[src/rtl/set_assoc_cache_lru_if.sv]
// Request and next-level bus for set_assoc_cache_lru.
//  Requester side : enable, we, addr_in, data_in -> cache; data_out, found_data, miss, busy <- cache
//  Next-level side: mem_req, mem_we, mem_addr, mem_wdata <- cache; mem_rdata, mem_done -> cache
//  Statistics     : hit_count, miss_count <- cache
//  slave  : the view used by the cache itself
//  master : the view used by whatever drives requests and models the next level
interface set_assoc_cache_lru_if #(
  parameter int ADDR_LENGTH = 10,
  parameter int BLOCK_SIZE  = 32,
  parameter int STAT_W      = 16
);
  logic                   enable;
  logic                   we;
  logic [ADDR_LENGTH-1:0] addr_in;
  logic [BLOCK_SIZE-1:0]  data_in;
  logic [BLOCK_SIZE-1:0]  data_out;
  logic                   found_data;
  logic                   miss;
  logic                   busy;
  logic                   mem_req;
  logic                   mem_we;
  logic [ADDR_LENGTH-1:0] mem_addr;
  logic [BLOCK_SIZE-1:0]  mem_wdata;
  logic [BLOCK_SIZE-1:0]  mem_rdata;
  logic                   mem_done;
  logic [STAT_W-1:0]      hit_count;
  logic [STAT_W-1:0]      miss_count;

  modport slave (
    input  enable, we, addr_in, data_in, mem_rdata, mem_done,
    output data_out, found_data, miss, busy, mem_req, mem_we, mem_addr, mem_wdata,
           hit_count, miss_count
  );

  modport master (
    output enable, we, addr_in, data_in, mem_rdata, mem_done,
    input  data_out, found_data, miss, busy, mem_req, mem_we, mem_addr, mem_wdata,
           hit_count, miss_count
  );
endinterface

[src/rtl/set_assoc_cache_lru.sv]
// N-way set-associative cache level, one word per line, true-LRU replacement per set.
// Write-through with no-write-allocate; read misses refill through mem_req/mem_done.
// Ports:
//  clk    clock, all state on posedge
//  reset  synchronous, active-high; clears control, valid bits, ages, counters, data_out
//  bus    set_assoc_cache_lru_if.slave: request strobe/address/data, completion pulses,
//         next-level handshake and saturating hit/miss counters
module set_assoc_cache_lru #(
  parameter int SIZE          = 128,
  parameter int ADDR_LENGTH   = 10,
  parameter int DELAY         = 10,
  parameter int BLOCK_SIZE    = 32,
  parameter int ASSOCIATIVITY = 4,
  parameter int STAT_W        = 16
) (
  input logic                 clk,
  input logic                 reset,
  set_assoc_cache_lru_if.slave bus
);
  localparam int SETS     = SIZE / BLOCK_SIZE;
  localparam int BYTE_SEL = $clog2(BLOCK_SIZE / 8);
  localparam int INDEX    = $clog2(SETS);
  localparam int TAG_W    = ADDR_LENGTH - INDEX - BYTE_SEL;
  localparam int AGE_W    = $clog2(ASSOCIATIVITY);
  localparam int CNT_W    = $clog2(DELAY + 1);

  typedef enum logic [1:0] {IDLE, LOOKUP, MEM} state_t;
  typedef logic [ASSOCIATIVITY-1:0][AGE_W-1:0] ages_t;

  state_t                 state_q, state_d;
  logic [CNT_W-1:0]       cnt_q;
  logic [ADDR_LENGTH-1:0] addr_p0;
  logic                   we_p0;
  logic [BLOCK_SIZE-1:0]  data_p0;

  logic [SETS-1:0][ASSOCIATIVITY-1:0] valid_q;
  ages_t                  age_q    [SETS];
  logic [TAG_W-1:0]       tag_arr  [SETS][ASSOCIATIVITY];
  logic [BLOCK_SIZE-1:0]  line_arr [SETS][ASSOCIATIVITY];

  logic [BLOCK_SIZE-1:0]  data_out_q;
  logic                   found_q, miss_q, mem_req_q, mem_we_q;
  logic [STAT_W-1:0]      hit_cnt_q, miss_cnt_q;

  logic [INDEX-1:0]       idx;
  logic [TAG_W-1:0]       tag;
  logic                   hit;
  logic [AGE_W-1:0]       hit_way, victim, oldest;
  logic                   have_invalid;
  logic                   lookup_done;

  function automatic logic [STAT_W-1:0] sat_inc(input logic [STAT_W-1:0] c);
    return (&c) ? c : c + STAT_W'(1);
  endfunction

  // Ways younger than w age by one, w becomes the youngest; keeps ages a permutation.
  function automatic ages_t touch(input ages_t a, input logic [AGE_W-1:0] w);
    ages_t r;
    r = a;
    for (int i = 0; i < ASSOCIATIVITY; i++)
      if (a[i] < a[w]) r[i] = a[i] + AGE_W'(1);
    r[w] = '0;
    return r;
  endfunction

  assign idx         = addr_p0[BYTE_SEL +: INDEX];
  assign tag         = addr_p0[ADDR_LENGTH-1 -: TAG_W];
  assign lookup_done = (state_q == LOOKUP) && (cnt_q == CNT_W'(DELAY));

  // Descending scans so the lowest matching index wins.
  always_comb begin
    hit          = 1'b0;
    hit_way      = '0;
    have_invalid = 1'b0;
    oldest       = '0;
    for (int w = ASSOCIATIVITY - 1; w >= 0; w--) begin
      if (valid_q[idx][w] && (tag_arr[idx][w] == tag)) begin
        hit     = 1'b1;
        hit_way = AGE_W'(w);
      end
      if (!valid_q[idx][w]) have_invalid = 1'b1;
      if (age_q[idx][w] == AGE_W'(ASSOCIATIVITY - 1)) oldest = AGE_W'(w);
    end
    victim = oldest;
    for (int w = ASSOCIATIVITY - 1; w >= 0; w--)
      if (!valid_q[idx][w]) victim = AGE_W'(w);
  end

  always_comb begin
    state_d = state_q;
    case (state_q)
      IDLE:    if (bus.enable) state_d = LOOKUP;
      LOOKUP:  if (lookup_done) state_d = (hit && !we_p0) ? IDLE : MEM;
      MEM:     if (bus.mem_done) state_d = IDLE;
      default: state_d = IDLE;
    endcase
  end

  // Control, status and replacement state
  always_ff @(posedge clk) begin
    if (reset) begin
      state_q    <= IDLE;
      cnt_q      <= '0;
      data_out_q <= '0;
      found_q    <= 1'b0;
      miss_q     <= 1'b0;
      mem_req_q  <= 1'b0;
      mem_we_q   <= 1'b0;
      hit_cnt_q  <= '0;
      miss_cnt_q <= '0;
      valid_q    <= '0;
      for (int s = 0; s < SETS; s++)
        for (int w = 0; w < ASSOCIATIVITY; w++)
          age_q[s][w] <= AGE_W'(w);
    end else begin
      state_q <= state_d;
      found_q <= 1'b0;
      miss_q  <= 1'b0;
      case (state_q)
        IDLE: if (bus.enable) cnt_q <= CNT_W'(1);
        LOOKUP: begin
          cnt_q <= cnt_q + CNT_W'(1);
          if (lookup_done) begin
            if (hit) begin
              age_q[idx] <= touch(age_q[idx], hit_way);
              hit_cnt_q  <= sat_inc(hit_cnt_q);
              if (!we_p0) begin
                data_out_q <= line_arr[idx][hit_way];
                found_q    <= 1'b1;
              end else begin
                mem_req_q <= 1'b1;
                mem_we_q  <= 1'b1;
              end
            end else begin
              miss_q     <= 1'b1;
              miss_cnt_q <= sat_inc(miss_cnt_q);
              mem_req_q  <= 1'b1;
              mem_we_q   <= we_p0;
            end
          end
        end
        MEM: if (bus.mem_done) begin
          mem_req_q <= 1'b0;
          found_q   <= 1'b1;
          if (!mem_we_q) begin
            valid_q[idx][victim] <= 1'b1;
            age_q[idx]           <= touch(age_q[idx], victim);
            data_out_q           <= bus.mem_rdata;
          end
        end
        default: ;
      endcase
    end
  end

  // Request capture and line storage
  always_ff @(posedge clk) begin
    if (state_q == IDLE && bus.enable) begin
      addr_p0 <= bus.addr_in;
      we_p0   <= bus.we;
      data_p0 <= bus.data_in;
    end
    if (lookup_done && hit && we_p0)
      line_arr[idx][hit_way] <= data_p0;
    if (state_q == MEM && bus.mem_done && !mem_we_q) begin
      line_arr[idx][victim] <= bus.mem_rdata;
      tag_arr[idx][victim]  <= tag;
    end
  end

  assign bus.data_out   = data_out_q;
  assign bus.found_data = found_q;
  assign bus.miss       = miss_q;
  assign bus.busy       = (state_q != IDLE);
  assign bus.mem_req    = mem_req_q;
  assign bus.mem_we     = mem_we_q;
  assign bus.mem_addr   = addr_p0;
  assign bus.mem_wdata  = data_p0;
  assign bus.hit_count  = hit_cnt_q;
  assign bus.miss_count = miss_cnt_q;
endmodule

[src/flat_wrapper.sv]
// flat-port wrapper written by rule: the top's interface ports become plain ports
module set_assoc_cache_lru_flat 
#(
  parameter int SIZE          = 128,
  parameter int ADDR_LENGTH   = 10,
  parameter int DELAY         = 10,
  parameter int BLOCK_SIZE    = 32,
  parameter int ASSOCIATIVITY = 4,
  parameter int STAT_W        = 16
)
  (clk, reset, bus_enable, bus_we, bus_addr_in, bus_data_in, bus_mem_rdata, bus_mem_done, bus_data_out, bus_found_data, bus_miss, bus_busy, bus_mem_req, bus_mem_we, bus_mem_addr, bus_mem_wdata, bus_hit_count, bus_miss_count);
  set_assoc_cache_lru_if #(.ADDR_LENGTH(ADDR_LENGTH), .BLOCK_SIZE(BLOCK_SIZE), .STAT_W(STAT_W)) bus_i ();
  input logic clk;
  input logic reset;
  input wire logic [$bits(bus_i.enable)-1:0] bus_enable;
  input wire logic [$bits(bus_i.we)-1:0] bus_we;
  input wire logic [$bits(bus_i.addr_in)-1:0] bus_addr_in;
  input wire logic [$bits(bus_i.data_in)-1:0] bus_data_in;
  input wire logic [$bits(bus_i.mem_rdata)-1:0] bus_mem_rdata;
  input wire logic [$bits(bus_i.mem_done)-1:0] bus_mem_done;
  output wire logic [$bits(bus_i.data_out)-1:0] bus_data_out;
  output wire logic [$bits(bus_i.found_data)-1:0] bus_found_data;
  output wire logic [$bits(bus_i.miss)-1:0] bus_miss;
  output wire logic [$bits(bus_i.busy)-1:0] bus_busy;
  output wire logic [$bits(bus_i.mem_req)-1:0] bus_mem_req;
  output wire logic [$bits(bus_i.mem_we)-1:0] bus_mem_we;
  output wire logic [$bits(bus_i.mem_addr)-1:0] bus_mem_addr;
  output wire logic [$bits(bus_i.mem_wdata)-1:0] bus_mem_wdata;
  output wire logic [$bits(bus_i.hit_count)-1:0] bus_hit_count;
  output wire logic [$bits(bus_i.miss_count)-1:0] bus_miss_count;
  assign bus_i.enable = bus_enable;
  assign bus_i.we = bus_we;
  assign bus_i.addr_in = bus_addr_in;
  assign bus_i.data_in = bus_data_in;
  assign bus_i.mem_rdata = bus_mem_rdata;
  assign bus_i.mem_done = bus_mem_done;
  assign bus_data_out = bus_i.data_out;
  assign bus_found_data = bus_i.found_data;
  assign bus_miss = bus_i.miss;
  assign bus_busy = bus_i.busy;
  assign bus_mem_req = bus_i.mem_req;
  assign bus_mem_we = bus_i.mem_we;
  assign bus_mem_addr = bus_i.mem_addr;
  assign bus_mem_wdata = bus_i.mem_wdata;
  assign bus_hit_count = bus_i.hit_count;
  assign bus_miss_count = bus_i.miss_count;
  set_assoc_cache_lru #(.SIZE(SIZE), .ADDR_LENGTH(ADDR_LENGTH), .DELAY(DELAY), .BLOCK_SIZE(BLOCK_SIZE), .ASSOCIATIVITY(ASSOCIATIVITY), .STAT_W(STAT_W)) u_core (.clk(clk), .reset(reset), .bus(bus_i));
endmodule
[config.mk]
export PLATFORM = asap7
export DESIGN_NAME = set_assoc_cache_lru_flat
export DESIGN_NICKNAME = d
export VERILOG_FILES = /design/src/rtl/set_assoc_cache_lru_if.sv /design/src/rtl/set_assoc_cache_lru.sv /design/src/flat_wrapper.sv
export SDC_FILE = /design/constraint.sdc
export NUM_CORES = 1
export LEC_CHECK = 0
export BUFFER_PORTS_ARGS = -buffer_cell BUFx2_ASAP7_75t_R
export CORE_MARGIN = 2
export CORE_UTILIZATION = 55
export CORNER = TC
export DETAILED_ROUTE_END_ITERATION = 16
export GPL_TIMING_DRIVEN = 1
export PLACE_DENSITY = 0.84
export SLEW_MARGIN = 10
export SYNTH_ARGS = -nofsm -noshare
export SYNTH_HDL_FRONTEND = slang
export SYNTH_SLANG_ARGS = --single-unit
[constraint.sdc]
# times in ps, capacitances in fF
create_clock -name clk -period 940 [get_ports clk]
set_clock_uncertainty 5 [all_clocks]
set_input_delay 141 -clock clk [delete_from_list [all_inputs] [get_ports clk]]
set_output_delay 141 -clock clk [all_outputs]
set_load 1 [all_outputs]
[asap7_excerpts/config.mk]
# Excerpt of asap7/config.mk
# The design's config.mk overrides what is set with ?=.
export DONT_USE_CELLS          = *x1p*_ASAP7* *xp*_ASAP7*
export DONT_USE_CELLS          += SDF* ICG*
export PLACE_DENSITY ?= 0.60
export MIN_ROUTING_LAYER       ?= M2
export MIN_CLK_ROUTING_LAYER   ?= M4
export MAX_ROUTING_LAYER       ?= M7
[asap7_excerpts/tech.lef]
# Excerpt of asap7/lef/asap7_tech_1x_201209.lef
LAYER M1
  TYPE ROUTING ;
  DIRECTION VERTICAL ;
  PITCH 0.036 ;
  WIDTH 0.018 ;
END M1
LAYER M2
  TYPE ROUTING ;
  DIRECTION HORIZONTAL ;
  WIDTH 0.018 ;
  PITCH 0.045 0.036 ;
END M2
LAYER M3
  TYPE ROUTING ;
  DIRECTION VERTICAL ;
  PITCH 0.036 ;
  WIDTH 0.018 ;
END M3
LAYER M4
  TYPE ROUTING ;
  DIRECTION HORIZONTAL ;
  PITCH 0.048 ;
  WIDTH 0.024 ;
END M4
LAYER M5
  TYPE ROUTING ;
  DIRECTION VERTICAL ;
  PITCH 0.048 ;
  WIDTH 0.024 ;
END M5
LAYER M6
  TYPE ROUTING ;
  DIRECTION HORIZONTAL ;
  PITCH 0.064 ;
  WIDTH 0.032 ;
END M6
LAYER M7
  TYPE ROUTING ;
  DIRECTION VERTICAL ;
  PITCH 0.064 ;
  WIDTH 0.032 ;
  TYPE ROUTING ;
  DIRECTION VERTICAL ;
END M7
# Excerpt of asap7/lef/asap7sc7p5t_28_R_1x_220121a.lef
SITE asap7sc7p5t
  CLASS CORE ;
  SIZE 0.054 BY 0.270 ;
END asap7sc7p5t
[asap7_excerpts/setRC.tcl]
# Excerpt of asap7/setRC.tcl
# Resistance in kohm and capacitance in fF, per um of wire. Final timing uses extracted values instead.
set_layer_rc -layer M2 -resistance 4.62311E-02 -capacitance 1.84542E-01
set_layer_rc -layer M3 -resistance 3.63251E-02 -capacitance 1.53955E-01
set_layer_rc -layer M4 -resistance 2.03083E-02 -capacitance 1.89434E-01
set_layer_rc -layer M5 -resistance 1.93005E-02 -capacitance 1.71593E-01
set_layer_rc -layer M6 -resistance 1.18619E-02 -capacitance 1.76146E-01
set_layer_rc -layer M7 -resistance 1.25311E-02 -capacitance 1.47030E-01
set_wire_rc -signal -resistance 3.23151E-02 -capacitance 1.73323E-01
set_wire_rc -clock -resistance 5.13971E-02 -capacitance 1.44549E-01
[asap7_excerpts/cells.lib]
/* Parts of the Liberty data used for synthesis and timing (excerpt, values as in the source).
   Cells: for some kinds of gate, the type with the most total area after synthesis of run 1. It
   also covers part of the worst setup path after layout of run 1. Delay tables are given for some
   arcs of that path, cut to the rows and columns near its slews and loads. Units and nominal
   conditions, the same in each file, are given once. Everything else is left out. */
/* asap7/lib/NLDM/asap7sc7p5t_OA_RVT_TT_nldm_211120.lib.gz */
library (asap7sc7p5t_OA_RVT_TT_nldm_211120) {
  delay_model : table_lookup;
  capacitive_load_unit (1,ff);
  leakage_power_unit : "1pW";
  time_unit : "1ps";
  voltage_unit : "1V";
  input_threshold_pct_fall : 50;
  input_threshold_pct_rise : 50;
  nom_temperature : 25;
  nom_voltage : 0.7;
  output_threshold_pct_fall : 50;
  output_threshold_pct_rise : 50;
  slew_lower_threshold_pct_fall : 10;
  slew_lower_threshold_pct_rise : 10;
  slew_upper_threshold_pct_fall : 90;
  slew_upper_threshold_pct_rise : 90;
  operating_conditions (PVT_0P7V_25C) {
    process : 1;
    temperature : 25;
    voltage : 0.7;
  }
  cell (OA21x2_ASAP7_75t_R) {
    area : 0.10206;
    leakage_power () {
      value : 177.822;
    }
    pin (Y) {
      direction : output;
      function : "(A1 * B) + (A2 * B)";
    }
    pin (A1) {
      direction : input;
      capacitance : 0.554684;
    }
    pin (A2) {
      direction : input;
      capacitance : 0.584891;
    }
    pin (B) {
      direction : input;
      capacitance : 0.572654;
    }
  }
}
/* asap7/lib/NLDM/asap7sc7p5t_SEQ_RVT_TT_nldm_220123.lib */
library (asap7sc7p5t_SEQ_RVT_TT_nldm_220123) {
  lu_table_template (delay_template_7x7) {
    variable_1 : input_net_transition;
    variable_2 : total_output_net_capacitance;
  }
  cell (DFFHQNx1_ASAP7_75t_R) {
    area : 0.2916;
    leakage_power () {
      value : 229.737;
    }
    pin (QN) {
      direction : output;
      function : "IQN";
    }
    pin (CLK) {
      direction : input;
      capacitance : 0.474736;
    }
    pin (D) {
      direction : input;
      capacitance : 0.558822;
    }
    ff (IQN,IQNN) {
      clocked_on : "CLK";
      next_state : "!D";
    }
  }
  cell (DFFHQNx3_ASAP7_75t_R) {
    area : 0.32076;
    pin (QN) {
      direction : output;
      function : "IQN";
      timing () {
        related_pin : "CLK";
        timing_sense : non_unate;
        timing_type : rising_edge;
        cell_fall (delay_template_7x7) {
          index_1 ("10, 20");
          index_2 ("11.52, 23.04");
          values ( \
            "92.085, 109.699", \
            "95.4134, 113.024" \
          );
        }
      }
    }
    pin (CLK) {
      direction : input;
      capacitance : 0.475262;
    }
    pin (D) {
      direction : input;
      capacitance : 0.55868;
    }
    ff (IQN,IQNN) {
      clocked_on : "CLK";
      next_state : "!D";
    }
  }
}
/* asap7/lib/NLDM/asap7sc7p5t_SIMPLE_RVT_TT_nldm_211120.lib.gz */
library (asap7sc7p5t_SIMPLE_RVT_TT_nldm_211120) {
  lu_table_template (delay_template_7x7_x1) {
    variable_1 : input_net_transition;
    variable_2 : total_output_net_capacitance;
  }
  cell (AND2x2_ASAP7_75t_R) {
    area : 0.08748;
    leakage_power () {
      value : 149.786;
    }
    pin (Y) {
      direction : output;
      function : "(A * B)";
      timing () {
        related_pin : "B";
        timing_sense : positive_unate;
        timing_type : combinational;
        cell_fall (delay_template_7x7_x1) {
          index_1 ("20, 40");
          index_2 ("1.44, 2.88");
          values ( \
            "24.3725, 27.4639", \
            "30.8326, 34.0313" \
          );
        }
      }
    }
    pin (A) {
      direction : input;
      capacitance : 0.483326;
    }
    pin (B) {
      direction : input;
      capacitance : 0.526322;
    }
  }
  cell (NAND2x1_ASAP7_75t_R) {
    area : 0.08748;
    leakage_power () {
      value : 91.2355;
    }
    pin (Y) {
      direction : output;
      function : "(!A) + (!B)";
    }
    pin (A) {
      direction : input;
      capacitance : 0.990183;
    }
    pin (B) {
      direction : input;
      capacitance : 0.990331;
    }
  }
  cell (NAND2x2_ASAP7_75t_R) {
    area : 0.1458;
    pin (Y) {
      direction : output;
      function : "(!A) + (!B)";
      timing () {
        related_pin : "B";
        timing_sense : negative_unate;
        timing_type : combinational;
        cell_rise (delay_template_7x7_x1) {
          index_1 ("40, 80, 160");
          index_2 ("11.52, 23.04");
          values ( \
            "42.0118, 64.8345", \
            "56.0028, 79.8764", \
            "77.4247, 108.551" \
          );
        }
      }
    }
    pin (A) {
      direction : input;
      capacitance : 1.92205;
    }
    pin (B) {
      direction : input;
      capacitance : 2.03952;
    }
  }
  cell (NOR2x2_ASAP7_75t_R) {
    area : 0.1458;
    pin (Y) {
      direction : output;
      function : "(!A * !B)";
      timing () {
        related_pin : "B";
        timing_sense : negative_unate;
        timing_type : combinational;
        cell_fall (delay_template_7x7_x1) {
          index_1 ("40, 80");
          index_2 ("2.88, 5.76, 11.52");
          values ( \
            "19.7415, 26.3428, 36.6075", \
            "26.1443, 35.2838, 48.8873" \
          );
        }
      }
    }
    pin (A) {
      direction : input;
      capacitance : 1.93079;
    }
    pin (B) {
      direction : input;
      capacitance : 2.05083;
    }
  }
}
## The excerpt's cells in the synthesized netlist of run 1

Instances and area:

| cell type | number | total area (um^2) |
|---|---|---|
| DFFHQNx1 | 775 | 225.990 |
| NAND2x1 | 572 | 50.039 |
| OA21x2 | 475 | 48.478 |
| AND2x2 | 432 | 37.791 |
| NOR2x2 | 2 | 0.292 |
| NAND2x2 | 1 | 0.146 |
| types not in the excerpt (38) | 2,263 | 208.756 |
| all cells | 4,520 | 571.492 |

## Cell delays on the worst setup path of the routed design of run 1

Extracted parasitics: loads include the wires, and delays are computed at the effective capacitance, not at the whole load.

- Path type: register -> register
- Launch clock arrival: 102.9 ps

Arc by arc:

| cell type | timing arc | edges | input wire delay (ps) | slew at the input (ps) | fanout | output load (fF) | arc delay (ps) | output arrival (ps) |
|---|---|---|---|---|---|---|---|---|
| DFFHQNx3 | CLK->QN | rise->fall | 0.0 | 19.9 | 20 | 16.86 | 102.8 | 205.7 |
| BUFx6f | A->Y | fall->fall | 0.9 | 68.5 | 82 | 71.64 | 44.5 | 251.1 |
| OA211x2 | A2->Y | fall->fall | 63.1 | 208.2 | 1 | 0.73 | 72.8 | 387.0 |
| AO21x1 | B->Y | fall->fall | 0.1 | 18.0 | 1 | 0.89 | 24.8 | 411.8 |
| XNOR2x2 | B->Y | fall->rise | 0.1 | 11.7 | 1 | 0.98 | 29.2 | 441.1 |
| AND5x2 | E->Y | rise->rise | 0.1 | 14.5 | 10 | 11.92 | 62.5 | 503.7 |
| NOR2x2 | B->Y | rise->fall | 6.4 | 68.6 | 5 | 3.49 | 26.0 | 536.0 |
| AND2x2 | B->Y | fall->fall | 0.4 | 30.2 | 2 | 1.36 | 27.5 | 563.9 |
| AO21x2 | A2->Y | fall->fall | 0.1 | 10.0 | 34 | 33.27 | 66.4 | 630.4 |
| NAND2x2 | B->Y | fall->rise | 10.1 | 137.5 | 19 | 18.48 | 87.0 | 727.5 |
| BUFx6f | A->Y | rise->rise | 5.9 | 118.1 | 27 | 26.84 | 45.9 | 779.3 |
| OA21x2 | A1->Y | rise->rise | 18.7 | 75.2 | 1 | 0.76 | 36.4 | 834.4 |

- Arrival time: 834.4 ps
- Required time: 1,017.6 ps
- Path slack: 183.2 ps

==> results.md, run 1 <==
| Result | This run | Unit |
|:---|:---|:---|
| Crit path arrival time | 834 | ps |
| Required arrival time at the worst endpoint | 1018 | ps |
| Worst min-delay path category | flip-flop to flip-flop | - |
| Total vias in the final route | 40.2k | - |
| Count of final setup violators | 0 | - |
| Post-CTS setup buffers | 0 | - |
| Wire length after detailed routing | 13300 | um |
| Worst setup slack for register-to-register paths | 183 | ps |
| Wire length on M2 | 4590 | um |
| Share of post-route cells with drive strength above 1 | 0.369 | - |
| Dpl cell area | 573 | um^2 |
| Number of storage elements in the synthesis netlist | 775 | - |
| CP peak stage delay | 103 | ps |
| Number of buffers inserted by hold repair at cts | 0 | - |
| Clock Latency Late Sink | 104 | ps |
| Worst flop-to-flop path endpoint | u_core.line_arr[1][44] | - |
| Peak VDD IR | 2.91 | mV |
| Number of distinct library cells after synthesis | 44 | - |
| Drt initial violations | 979 | - |
| Wire length per cell after detailed routing | 2.78 | um |
| Worst Hold Launch | u_core.line_arr[2][83] | - |
| Most common cell in the netlist | DFFHQNx1_ASAP7_75t_R | - |
| Grt ovf | 0 | - |
| Boundary Pins | 190 | - |
| Sequential share of the synthesized area | 0.395 | - |
| Row count | 118 | - |
| Share of the synthesized area in the top cell type | 0.395 | - |
| Buffer depth of the longest clock path | 3 | - |
| Share of async-settable or async-resettable flops after synthesis | 0 | - |
| Root buf cell | BUFx8_ASAP7_75t_R | - |
| Remaining max-slew budget at the tightest pin | 0.107 | - |
| Post-cts sizing count | 0 | - |
| Via count of the first global-routing pass | 35.4k | - |
| Wire length of the first global-routing pass | 19800 | um |
| Hold path depth | 1 | - |
| Post-synthesis cell count | 4520 | - |
| Routed Antenna Nets | 0 | - |
| Total count of hold-check failures in the final report | 0 | - |
| Max Clock Freq | 1.32 | GHz |
| Placeable core region | 1020 | um^2 |
| Final antenna diode count | 0 | - |
| Crit-path cells | BUFx6f > OA211x2 > AO21x1 > XNOR2x2 > AND5x2 > NOR2x2 > AND2x2 > AO21x2 > NAND2x2 > BUFx6f > OA21x2 | - |
| Clock tree from TritonCTS | built | - |
| Top delay family on crit path | simple AND/OR/NAND/NOR gates | - |
| All-layer global routing usage | 0.117 | - |
| Post-route minimum period | 757 | ps |
| Buf/Inv on CP | 2 | - |
| Slew of the pin with the lowest slew margin | 286 | ps |
| CTS H-tree depth | 2 | - |
| Path type of the worst setup path | flip-flop to flip-flop | - |
| Syn_area_per_cell | 0.126 | um^2 |
| Routed wl M3 | 6680 | um |
| Leakage | 0.603 | uW |
| Slowest stage cell on the critical path | DFFHQNx3_ASAP7_75t_R | - |
| Max Cap Viol | 0 | - |
| Result of the run | complete, no violations | - |
| DRC errors left | 0 | - |
| Number of nets in the layout | 4539 | - |
| Vias per std cell | 8.41 | - |
| Hold worst-path end | u_core.line_arr[2][83] | - |
| DIE HEIGHT | 36.2 | um |
| Detailed placer's ending HPWL | 8650 | um |
| Routability cong. | 0.584 | - |
| Pre-Repair DR Iteration Count | 4 | - |
| Total power | 2140 | uW |
| Capturing element type of the critical path | flip-flop | - |
| Setup total negative slack | 0 | ps |
| Power density over cell area | 3610 | nW/um^2 |
| Sort of element at the start of the critical path | flip-flop | - |
| Crit-path max FO | 82 | - |
| Number of I/O port buffers | 189 | - |
| Starting density of the core | 0.558 | - |
| Post-synthesis cell area | 571 | um^2 |
| Reg clk slew, reported paths | 20 | ps |
| Final instance area | 592 | um^2 |
| Most prevalent standard cell on the critical path | BUFx6f_ASAP7_75t_R | - |
| Leading cell types by total area after synthesis | DFFHQNx1_ASAP7_75t_R 40%, NAND2x1_ASAP7_75t_R 8.8%, OA21x2_ASAP7_75t_R 8.5%, AND2x2_ASAP7_75t_R 6.6%, AOI21x1_ASAP7_75t_R 6.0% | - |
| M4 wirelength from detailed routing | 1760 | um |
| Cell accounting for the most synthesized area | DFFHQNx1_ASAP7_75t_R | - |
| Setup repair after global routing missed its margin | no | - |
| Predominant post-synthesis flop cell | DFFHQNx1_ASAP7_75t_R | - |
| CTS Buf Count | 43 | - |
| Maximum number of pins on one net before global-route repair | 148 | - |
| Clock sinks | 775 | - |
| Fraction of the cycle the final worst path needs | 0.805 | - |
| Total nets after synthesis | 4599 | - |
| Cell types with the highest counts after synthesis | 775 x DFFHQNx1_ASAP7_75t_R, 572 x NAND2x1_ASAP7_75t_R, 475 x OA21x2_ASAP7_75t_R | - |
| Worst reg2reg path depth | 11 | - |
| Die W | 36.2 | um |
| Area delta synth->final | 3.54 | % |
| Count of synthesis-stage warnings from yosys | 1 | - |
| Final Max Tran Viols | 0 | - |
| Area of the die | 1310 | um^2 |
[stage by stage]
step	setup slack (ps)	util	hold WS (ps)	std cells
2_1_floorplan	443	-	45.7	4520
3_3_place_gp	228	0.560	46.5	4710
3_5_place_dp	223	0.560	47.3	4710
4_1_cts	215	0.578	47.3	4783
5_1_grt	171	0.578	47.9	4784
6_report	183	0.578	47.0	4784
[final cells by class]
cell class,count,area (um^2)
tap,296,8.63
clock buffer,64,16.8
multi-input combinational,3029,303
fill,5106,432
timing repair buffer,236,19.1
clock inverter,9,1.39
inverter,375,16.5
sequential,775,226
[sequential cells by signal, indices dropped and copies added, names as in the netlist, named ones only]
signal                 cells
u_core.age_q              32
u_core.line_arr          512
u_core.state_q             2
u_core.bus.mem_we          1
u_core.bus.mem_addr       10
u_core.valid_q            16
u_core.bus.miss_count     16
u_core.bus.miss            1
u_core.cnt_q               4
u_core.bus.hit_count      16
u_core.bus.mem_req         1
u_core.we_p0               1
u_core.tag_arr            96
u_core.bus.found_data      1
u_core.bus.data_out       32
u_core.bus.mem_wdata      32
[placed cells by master, fill, tap and decap left out, types with 9 or more instances in the layout]
cell type and instances:
NAND3x1_ASAP7_75t_R 11, NOR2x1_ASAP7_75t_R 136, AO21x1_ASAP7_75t_R 369, BUFx4f_ASAP7_75t_R 9, AOI221x1_ASAP7_75t_R 10, NAND2x1_ASAP7_75t_R 572
DFFHQNx1_ASAP7_75t_R 773, AND4x1_ASAP7_75t_R 9, AO32x1_ASAP7_75t_R 26, OR4x1_ASAP7_75t_R 33, OR2x2_ASAP7_75t_R 74, OAI21x1_ASAP7_75t_R 63
OR3x1_ASAP7_75t_R 85, BUFx6f_ASAP7_75t_R 12, XNOR2x2_ASAP7_75t_R 36, BUFx16f_ASAP7_75t_R 38, BUFx2_ASAP7_75t_R 191, NOR3x1_ASAP7_75t_R 9
AOI21x1_ASAP7_75t_R 296, AND2x2_ASAP7_75t_R 432, AOI211x1_ASAP7_75t_R 9, AO211x2_ASAP7_75t_R 17, AND3x1_ASAP7_75t_R 32, OA21x2_ASAP7_75t_R 475
INVx1_ASAP7_75t_R 371, BUFx3_ASAP7_75t_R 33, OA211x2_ASAP7_75t_R 291, AO221x1_ASAP7_75t_R 13, BUFx10_ASAP7_75t_R 9
[kinds of logic after synthesis]
logic type | count (synthesis) | share of synthesized area
AOI/OAI and AO/OA | 1587 | 0.301
and+or+nand+nor | 1403 | 0.219
DFF | 775 | 0.395
buffers and inverters | 716 | 0.0738
xor gates and xnor gates | 36 | 0.0101
adders and majority gates | 3 | 0.000689
[worst max-delay path by stage]
stage	slack [ps]	endpoint	cells after the start	startpoint
final	183	u_core.line_arr[1][44]	11	flip-flop
after global routing	171	u_core.line_arr[1][48]	11	flip-flop
after CTS	215	u_core.line_arr[2][101]	13	flip-flop
after detailed placement	223	u_core.line_arr[2][100]	13	flip-flop
after global placement	228	u_core.line_arr[2][98]	13	flip-flop
after floorplan	443	u_core.line_arr[2][10]	16	flip-flop
[routing by layer]
layer	up-vias	track usage	share of wire
M1	15015	-	-
M5	8	0.0178	0.021
M4	271	0.0302	0.13
M6	0	0	0.00060
M2	22132	0.270	0.34
M3	2788	0.250	0.50
M7	-	0	0
[power by group]
part	switching [uW]	internal (uW)
Clock	349	378
Combinational	214	174
Sequential	25.3	995
Total	588	1550
No activity file was read; power rests on OpenSTA's default activity.
==> run 2: changes to the inputs <==
--- a/config.mk
+++ b/config.mk
@@ -5,13 +5,14 @@
 export SDC_FILE = /design/constraint.sdc
 export NUM_CORES = 1
 export LEC_CHECK = 0
+export ABC_AREA = 1
 export BUFFER_PORTS_ARGS = -buffer_cell BUFx2_ASAP7_75t_R
 export CORE_MARGIN = 2
 export CORE_UTILIZATION = 55
 export CORNER = TC
 export DETAILED_ROUTE_END_ITERATION = 16
 export GPL_TIMING_DRIVEN = 1
-export PLACE_DENSITY = 0.84
+export PLACE_DENSITY = 0.86
 export SLEW_MARGIN = 10
 export SYNTH_ARGS = -nofsm -noshare
 export SYNTH_HDL_FRONTEND = slang
==> constraint.sdc (replaced) <==
# times in ps, capacitances in fF
create_clock -name clk -period 640 [get_ports clk]
set_clock_uncertainty 5 [all_clocks]
set_input_delay 96 -clock clk [delete_from_list [all_inputs] [get_ports clk]]
set_output_delay 96 -clock clk [all_outputs]
set_load 1 [all_outputs]
==> results.md, run 2 <==
| Result | This run | Unit |
|:---|:---|:---|
| Drt initial violations | 905 | - |
| Clock Latency Late Sink | 110 | ps |
| Buffer depth of the longest clock path | 3 | - |
| Placeable core region | 1040 | um^2 |
| Cell types with the highest counts after synthesis | 1427 x AO21x1_ASAP7_75t_R, 976 x NOR2x1_ASAP7_75t_R, 775 x DFFHQNx1_ASAP7_75t_R | - |
| Wire length of the first global-routing pass | 20300 | um |
| Vias per std cell | 8.11 | - |
| Predominant post-synthesis flop cell | DFFHQNx1_ASAP7_75t_R | - |
| Max Clock Freq | 1.47 | GHz |
| Max Cap Viol | 0 | - |
| All-layer global routing usage | 0.120 | - |
| Final antenna diode count | 0 | - |
| Result of the run | complete, but fails checks | - |
| Final Max Tran Viols | 0 | - |
| Leading cell type in the layout, fill and taps excluded | AO21x1_ASAP7_75t_R | - |
| Peak VDD IR | 3.47 | mV |
| Sequential share of the synthesized area | 0.394 | - |
| Pre-Repair DR Iteration Count | 4 | - |
| Detailed placer's ending HPWL | 9100 | um |
| Worst slack, placed | 34.4 | ps |
| Register containing the most flip-flops in the final layout | u_core.line_arr | - |
| Slowest stage cell on the critical path | DFFHQNx3_ASAP7_75t_R | - |
| Count of synthesis-stage warnings from yosys | 1 | - |
| Leading cell types by total area after synthesis | DFFHQNx1_ASAP7_75t_R 39%, AO21x1_ASAP7_75t_R 22%, NOR2x1_ASAP7_75t_R 15%, OAI21x1_ASAP7_75t_R 3.9%, AOI21x1_ASAP7_75t_R 3.4% | - |
| Reg clk slew, reported paths | 17 | ps |
| Post-placement cell count | 4939 | - |
| Count of final setup violators | 528 | - |
| Worst setup slack for register-to-register paths | -42 | ps |
| Share of the synthesized area in the top cell type | 0.394 | - |
| Share of async-settable or async-resettable flops after synthesis | 0 | - |
| Number of cells in the finished layout apart from fillers | 5046 | - |
| Die W | 36.3 | um |
| Max reg flops | 512 | - |
| Crit-path cells | BUFx24 > OAI21x1 > NOR2x1 > NOR2x2 > NAND2x1 > AND2x2 > OAI21x1 > NAND2x2 > INVx2 > AND3x1 > INVx2 > OA21x2 > NOR2x2 > BUFx6f > NOR2x1 > AO21x1 | - |
| Area taken by flip-flops and latches | 226 | um^2 |
| Clock sinks | 775 | - |
| Power density over cell area | 5300 | nW/um^2 |
| CTS Buf Count | 43 | - |
| Crit-path max FO | 152 | - |
| Capturing element type of the critical path | flip-flop | - |
| DIE HEIGHT | 36.3 | um |
| Final hold slack | 7.15 | ps |
| Required arrival time at the worst endpoint | 730 | ps |
| Syn_area_per_cell | 0.122 | um^2 |
| Buf/Inv on CP | 4 | - |
| Routability cong. | 0.592 | - |
| Top delay family on crit path | simple AND/OR/NAND/NOR gates | - |
| Grt ovf | 0 | - |
| Routed Antenna Nets | 0 | - |
| Wire length per cell after detailed routing | 2.70 | um |
| Total vias in the final route | 40.9k | - |
| Setup total negative slack | -9613 | ps |
| Number of I/O port buffers | 189 | - |
| Wire length after detailed routing | 13600 | um |
| Most common cell in the netlist | AO21x1_ASAP7_75t_R | - |
| Most frequent cells in the layout | 1426 x AO21x1_ASAP7_75t_R, 976 x NOR2x1_ASAP7_75t_R, 773 x DFFHQNx1_ASAP7_75t_R | - |
| Row count | 119 | - |
| CP peak stage delay | 85 | ps |
| Post-route minimum period | 682 | ps |
| Sort of element at the start of the critical path | flip-flop | - |
| Post-synthesis cell count | 4689 | - |
| Slew of the pin with the lowest slew margin | 287 | ps |
| Clock tree from TritonCTS | built | - |
| Post-synthesis cell area | 574 | um^2 |
| Area of the multi-input gates | 308 | um^2 |
| Total count of hold-check failures in the final report | 0 | - |
| Leakage | 0.551 | uW |
| Via count of the first global-routing pass | 36.2k | - |
| Number of nets in the layout | 4795 | - |
| Remaining max-slew budget at the tightest pin | 0.104 | - |
| Cell accounting for the most synthesized area | DFFHQNx1_ASAP7_75t_R | - |
| Fill cell instance count of the final layout | 5025 | - |
| Maximum number of pins on one net before global-route repair | 153 | - |
| Area of the die | 1320 | um^2 |
| Boundary Pins | 190 | - |
| Worst-case setup margin in the final layout | -42.2 | ps |
| Path type of the worst setup path | flip-flop to flip-flop | - |
| Number of storage elements in the synthesis netlist | 775 | - |
| Largest registers ranked by flip-flop count | u_core.line_arr (512), u_core.tag_arr (96) | - |
| Crit path arrival time | 772 | ps |
| DRC errors left | 0 | - |
| Worst min-delay path category | primary input to flip-flop | - |
| Total nets after synthesis | 4768 | - |
| Number of distinct library cells after synthesis | 39 | - |
| CTS H-tree depth | 2 | - |
| Failing checks | setup timing | - |
| Starting density of the core | 0.554 | - |
| Root buf cell | BUFx8_ASAP7_75t_R | - |
| Share of post-route cells with drive strength above 1 | 0.132 | - |
| Area delta synth->final | 4.71 | % |
| Fraction of the cycle the final worst path needs | 1.07 | - |
## run 2: per-layer routing
metal  share of wire  track usage  wire length (um)
M2              0.34        0.281              4640
M3              0.48        0.245              6560
M4              0.16       0.0369              2130
M5             0.022       0.0189               297
M6           0.00051            0                 7
M7           0.00044     0.000463                 6
## run 2: layout make-up
| class | count | area share |
|---|---|---|
| Tap cell | 298 | 0.0145 |
| Clock buffer | 68 | 0.0272 |
| Multi-Input combinational cell | 3309 | 0.512 |
| Timing Repair Buffer | 320 | 0.0470 |
| Inverter | 267 | 0.0202 |
| Sequential cell | 775 | 0.376 |
| Clock inverter | 9 | 0.00320 |
## run 2: repair_timing
action / CTS / global route
setup buffers: 0 / 6
hold buffers: 18 / 5
hold endpoints to repair: 18 / 5
gates resized for setup: 0 / 2
endpoints found under the setup margin: 0 / 84
## run 2: logic make-up after synthesis
family | count (synthesis) | share of synthesized area
AOI/OAI and AO/OA | 1897 | 0.311
and+or+nand+nor | 1402 | 0.222
DFF | 775 | 0.394
buffers and inverters | 605 | 0.0705
xor gates and xnor gates | 10 | 0.00279
## run 2: per-stage QoR
| stage | power (uW) | utilization | area, um^2 |
|---|---|---|---|
| final | 3190 | 0.580 | 601 |
| after global placement | 2150 | 0.560 | 580 |
| after floorplan | 2070 | - | 574 |
| after detailed placement | 2160 | 0.560 | 580 |
| after global routing | 3250 | 0.580 | 601 |
| after CTS | 3180 | 0.579 | 600 |
## run 2: path summary, 6_finish.rpt
check,start,end,cells past startpoint
max,flip-flop,u_core.line_arr[3][50],16
min,bus_addr_in[5],u_core.bus.mem_addr[5],2
max reg2reg,flip-flop,u_core.line_arr[3][50],16
min reg2reg,u_core.bus.hit_count[11],u_core.bus.hit_count[11],1
## run 2: power by group
group / internal (uW) / switching [uW] / leakage (uW)
clock network: 538 / 528 / 0.0267
logic: 258 / 384 / 0.357
registers: 1450 / 31.1 / 0.167
total: 2240 / 943 / 0.551
==> run 3: changes to the inputs <==
--- a/config.mk
+++ b/config.mk
@@ -5,7 +5,6 @@
 export SDC_FILE = /design/constraint.sdc
 export NUM_CORES = 1
 export LEC_CHECK = 0
-export ABC_AREA = 1
 export BUFFER_PORTS_ARGS = -buffer_cell BUFx2_ASAP7_75t_R
 export CORE_MARGIN = 2
 export CORE_UTILIZATION = 55
==> results.md, run 3 (same netlist as run 1, synthesis figures left out) <==
| Result | This run | Unit |
|:---|:---|:---|
| Largest registers ranked by flip-flop count | u_core.line_arr (512), u_core.tag_arr (96) | - |
| Crit path arrival time | 715 | ps |
| Clock Latency Late Sink | 105 | ps |
| Share of power burned in the clock network | 0.340 | - |
| Failing checks | slew limit | - |
| Clock sinks | 775 | - |
| M4 wirelength from detailed routing | 2030 | um |
| Area of the die | 1310 | um^2 |
| Placeable core region | 1020 | um^2 |
| Leakage | 0.613 | uW |
| Sequential fraction of design power | 0.475 | - |
| Starting density of the core | 0.558 | - |
| Slew of the pin with the lowest slew margin | 388 | ps |
| Final Max Tran Viols | 115 | - |
| Sort of element at the start of the critical path | flip-flop | - |
| Routed Antenna Nets | 0 | - |
| Total count of hold-check failures in the final report | 0 | - |
| Peak VDD IR | 4.73 | mV |
| Number of nets in the layout | 4575 | - |
| Post-cts sizing count | 0 | - |
| Row count | 118 | - |
| Leading cell type in the layout, fill and taps excluded | DFFHQNx1_ASAP7_75t_R | - |
| Register containing the most flip-flops in the final layout | u_core.line_arr | - |
| Die W | 36.2 | um |
| Clock tree from TritonCTS | built | - |
| Power density over cell area | 5270 | nW/um^2 |
| Boundary Pins | 190 | - |
| Wire length after detailed routing | 13700 | um |
| Most frequent cells in the layout | 773 x DFFHQNx1_ASAP7_75t_R, 572 x NAND2x1_ASAP7_75t_R, 475 x OA21x2_ASAP7_75t_R | - |
| Capturing element type of the critical path | flip-flop | - |
| Pre-Repair DR Iteration Count | 4 | - |
| Routed wl M3 | 6850 | um |
| Worst reg2reg path depth | 8 | - |
| Setup total negative slack | 0 | ps |
| Fill cell instance count of the final layout | 4948 | - |
| Fraction of the cycle the final worst path needs | 0.982 | - |
| Final antenna diode count | 0 | - |
| Setup repair after global routing missed its margin | no | - |
| Reg clk slew, reported paths | 19 | ps |
| Max reg flops | 512 | - |
| Via count of the first global-routing pass | 35.4k | - |
| Buffer depth of the longest clock path | 3 | - |
| Number of I/O port buffers | 189 | - |
| Wire length per cell after detailed routing | 2.84 | um |
| Worst min-delay path category | primary input to flip-flop | - |
| CTS H-tree depth | 2 | - |
| Routability cong. | 0.594 | - |
| All-layer global routing usage | 0.121 | - |
| Worst setup slack for register-to-register paths | 11 | ps |
| Switching power summed over all nets | 874 | uW |
| Grt ovf | 0 | - |
| Maximum number of pins on one net before global-route repair | 156 | - |
| Result of the run | complete, but fails checks | - |
| Detailed placer's ending HPWL | 9150 | um |
| DRC errors left | 0 | - |
| Max Clock Freq | 1.59 | GHz |
| Count of final setup violators | 0 | - |
| Required arrival time at the worst endpoint | 727 | ps |
| Area delta synth->final | 4.30 | % |
| Post-route minimum period | 629 | ps |
| Wire length on M2 | 4450 | um |
| Final instance area | 596 | um^2 |
| Path type of the worst setup path | flip-flop to flip-flop | - |
| Cell-internal power | 2270 | uW |
| Sw frac | 0.278 | - |
| CTS Buf Count | 42 | - |
| Share of post-route cells with drive strength above 1 | 0.374 | - |
| Logic pwr share | 0.185 | - |
| Remaining max-slew budget at the tightest pin | -0.213 | - |
| Crit-path max FO | 169 | - |
| Max Cap Viol | 0 | - |
| Total vias in the final route | 40.6k | - |
| Root buf cell | BUFx8_ASAP7_75t_R | - |
| Dpl cell area | 578 | um^2 |
| End of the critical path | u_core.bus.data_out[4] | - |
| Number of buffers inserted by hold repair at cts | 0 | - |
| Wire length of the first global-routing pass | 20200 | um |
| Drt initial violations | 1125 | - |
| Vias per std cell | 8.43 | - |
| Worst flop-to-flop path endpoint | u_core.bus.data_out[4] | - |
| DIE HEIGHT | 36.2 | um |
-- run 3: changes by cell type in the layout (fill, tap and decap cells not counted), moves of 128 or more --
cell | before | now
AND2x2_ASAP7_75t_R | 54 | 432
AO21x1_ASAP7_75t_R | 1426 | 369
NAND2x1_ASAP7_75t_R | 187 | 572
NOR2x1_ASAP7_75t_R | 976 | 136
OA211x2_ASAP7_75t_R | 2 | 291
OA21x2_ASAP7_75t_R | 69 | 475
OAI21x1_ASAP7_75t_R | 191 | 63
-- run 3: worst min-delay path by stage --
stage,depth (start not counted),slack (ps),start,end
final,3,18,bus_mem_done,u_core.state_q[1]
after global routing,3,11,bus_mem_done,u_core.state_q[1]
after CTS,3,11,bus_mem_done,u_core.state_q[1]
after detailed placement,1,47,u_core.line_arr[0][90],u_core.line_arr[0][90]
after global placement,1,47,u_core.line_arr[0][94],u_core.line_arr[0][94]
after floorplan,1,46,u_core.line_arr[0][105],u_core.line_arr[0][105]
-- run 3: what timing repair did --
item                                    in CTS  in global routing
endpoints found under the setup margin       0                  1
setup buffers                                0                  0
endpoints found under the hold margin        0                  0
-- run 3: worst max-delay path, stage by stage, from the launching register on --
cell and delay (ps):
DFFHQNx3_ASAP7_75t_R 79, BUFx3_ASAP7_75t_R 57, BUFx10_ASAP7_75t_R 52, BUFx24_ASAP7_75t_R 57, OA211x2_ASAP7_75t_R 93, OR3x1_ASAP7_75t_R 31, OA211x2_ASAP7_75t_R 35, OR4x1_ASAP7_75t_R 35
AO32x1_ASAP7_75t_R 31
-- run 3: power groups by stage --
| stage | clock (uW) | sequential [uW] | combinational [uW] |
|---|---|---|---|
| after floorplan | 0 | 1530 | 496 |
| after global placement | 0 | 1540 | 569 |
| after detailed placement | 0 | 1540 | 572 |
| after CTS | 1060 | 1500 | 574 |
| after global routing | 1110 | 1490 | 601 |
| final | 1070 | 1490 | 582 |
-- run 3: cell type report --
| cell class | instances | area [um^2] | area share |
|---|---|---|---|
| inverter | 375 | 16.5 | 0.0277 |
| timing repair buffer | 273 | 23.5 | 0.0395 |
| multi-input combinational | 3029 | 303 | 0.509 |
| tap | 296 | 8.63 | 0.0145 |
| clock inverter | 13 | 1.71 | 0.00286 |
| sequential | 775 | 226 | 0.379 |
| clock buffer | 61 | 16.4 | 0.0275 |
-- run 3: through the flow --
stage	instances	worst slack (ps)	hold slack, ps	util	total power (uW)
2_1_floorplan	4520	143	45.7	-	2030
4_1_cts	4822	30.0	10.9	0.582	3130
6_report	4822	11.4	18.1	0.582	3140
3_5_place_dp	4748	40.4	47.3	0.564	2110
5_1_grt	4822	4.70	11.1	0.582	3200
3_3_place_gp	4748	47.4	46.7	0.564	2110
-- run 3: metal layers --
metal | GRT usage | share of wire | up-vias
M7 | 0 | 0 | -
M2 | 0.275 | 0.33 | 22136
M4 | 0.0298 | 0.15 | 304
M6 | 0 | 0.00051 | 2
M5 | 0.0199 | 0.025 | 10
M1 | - | - | 15089
M3 | 0.258 | 0.50 | 3091
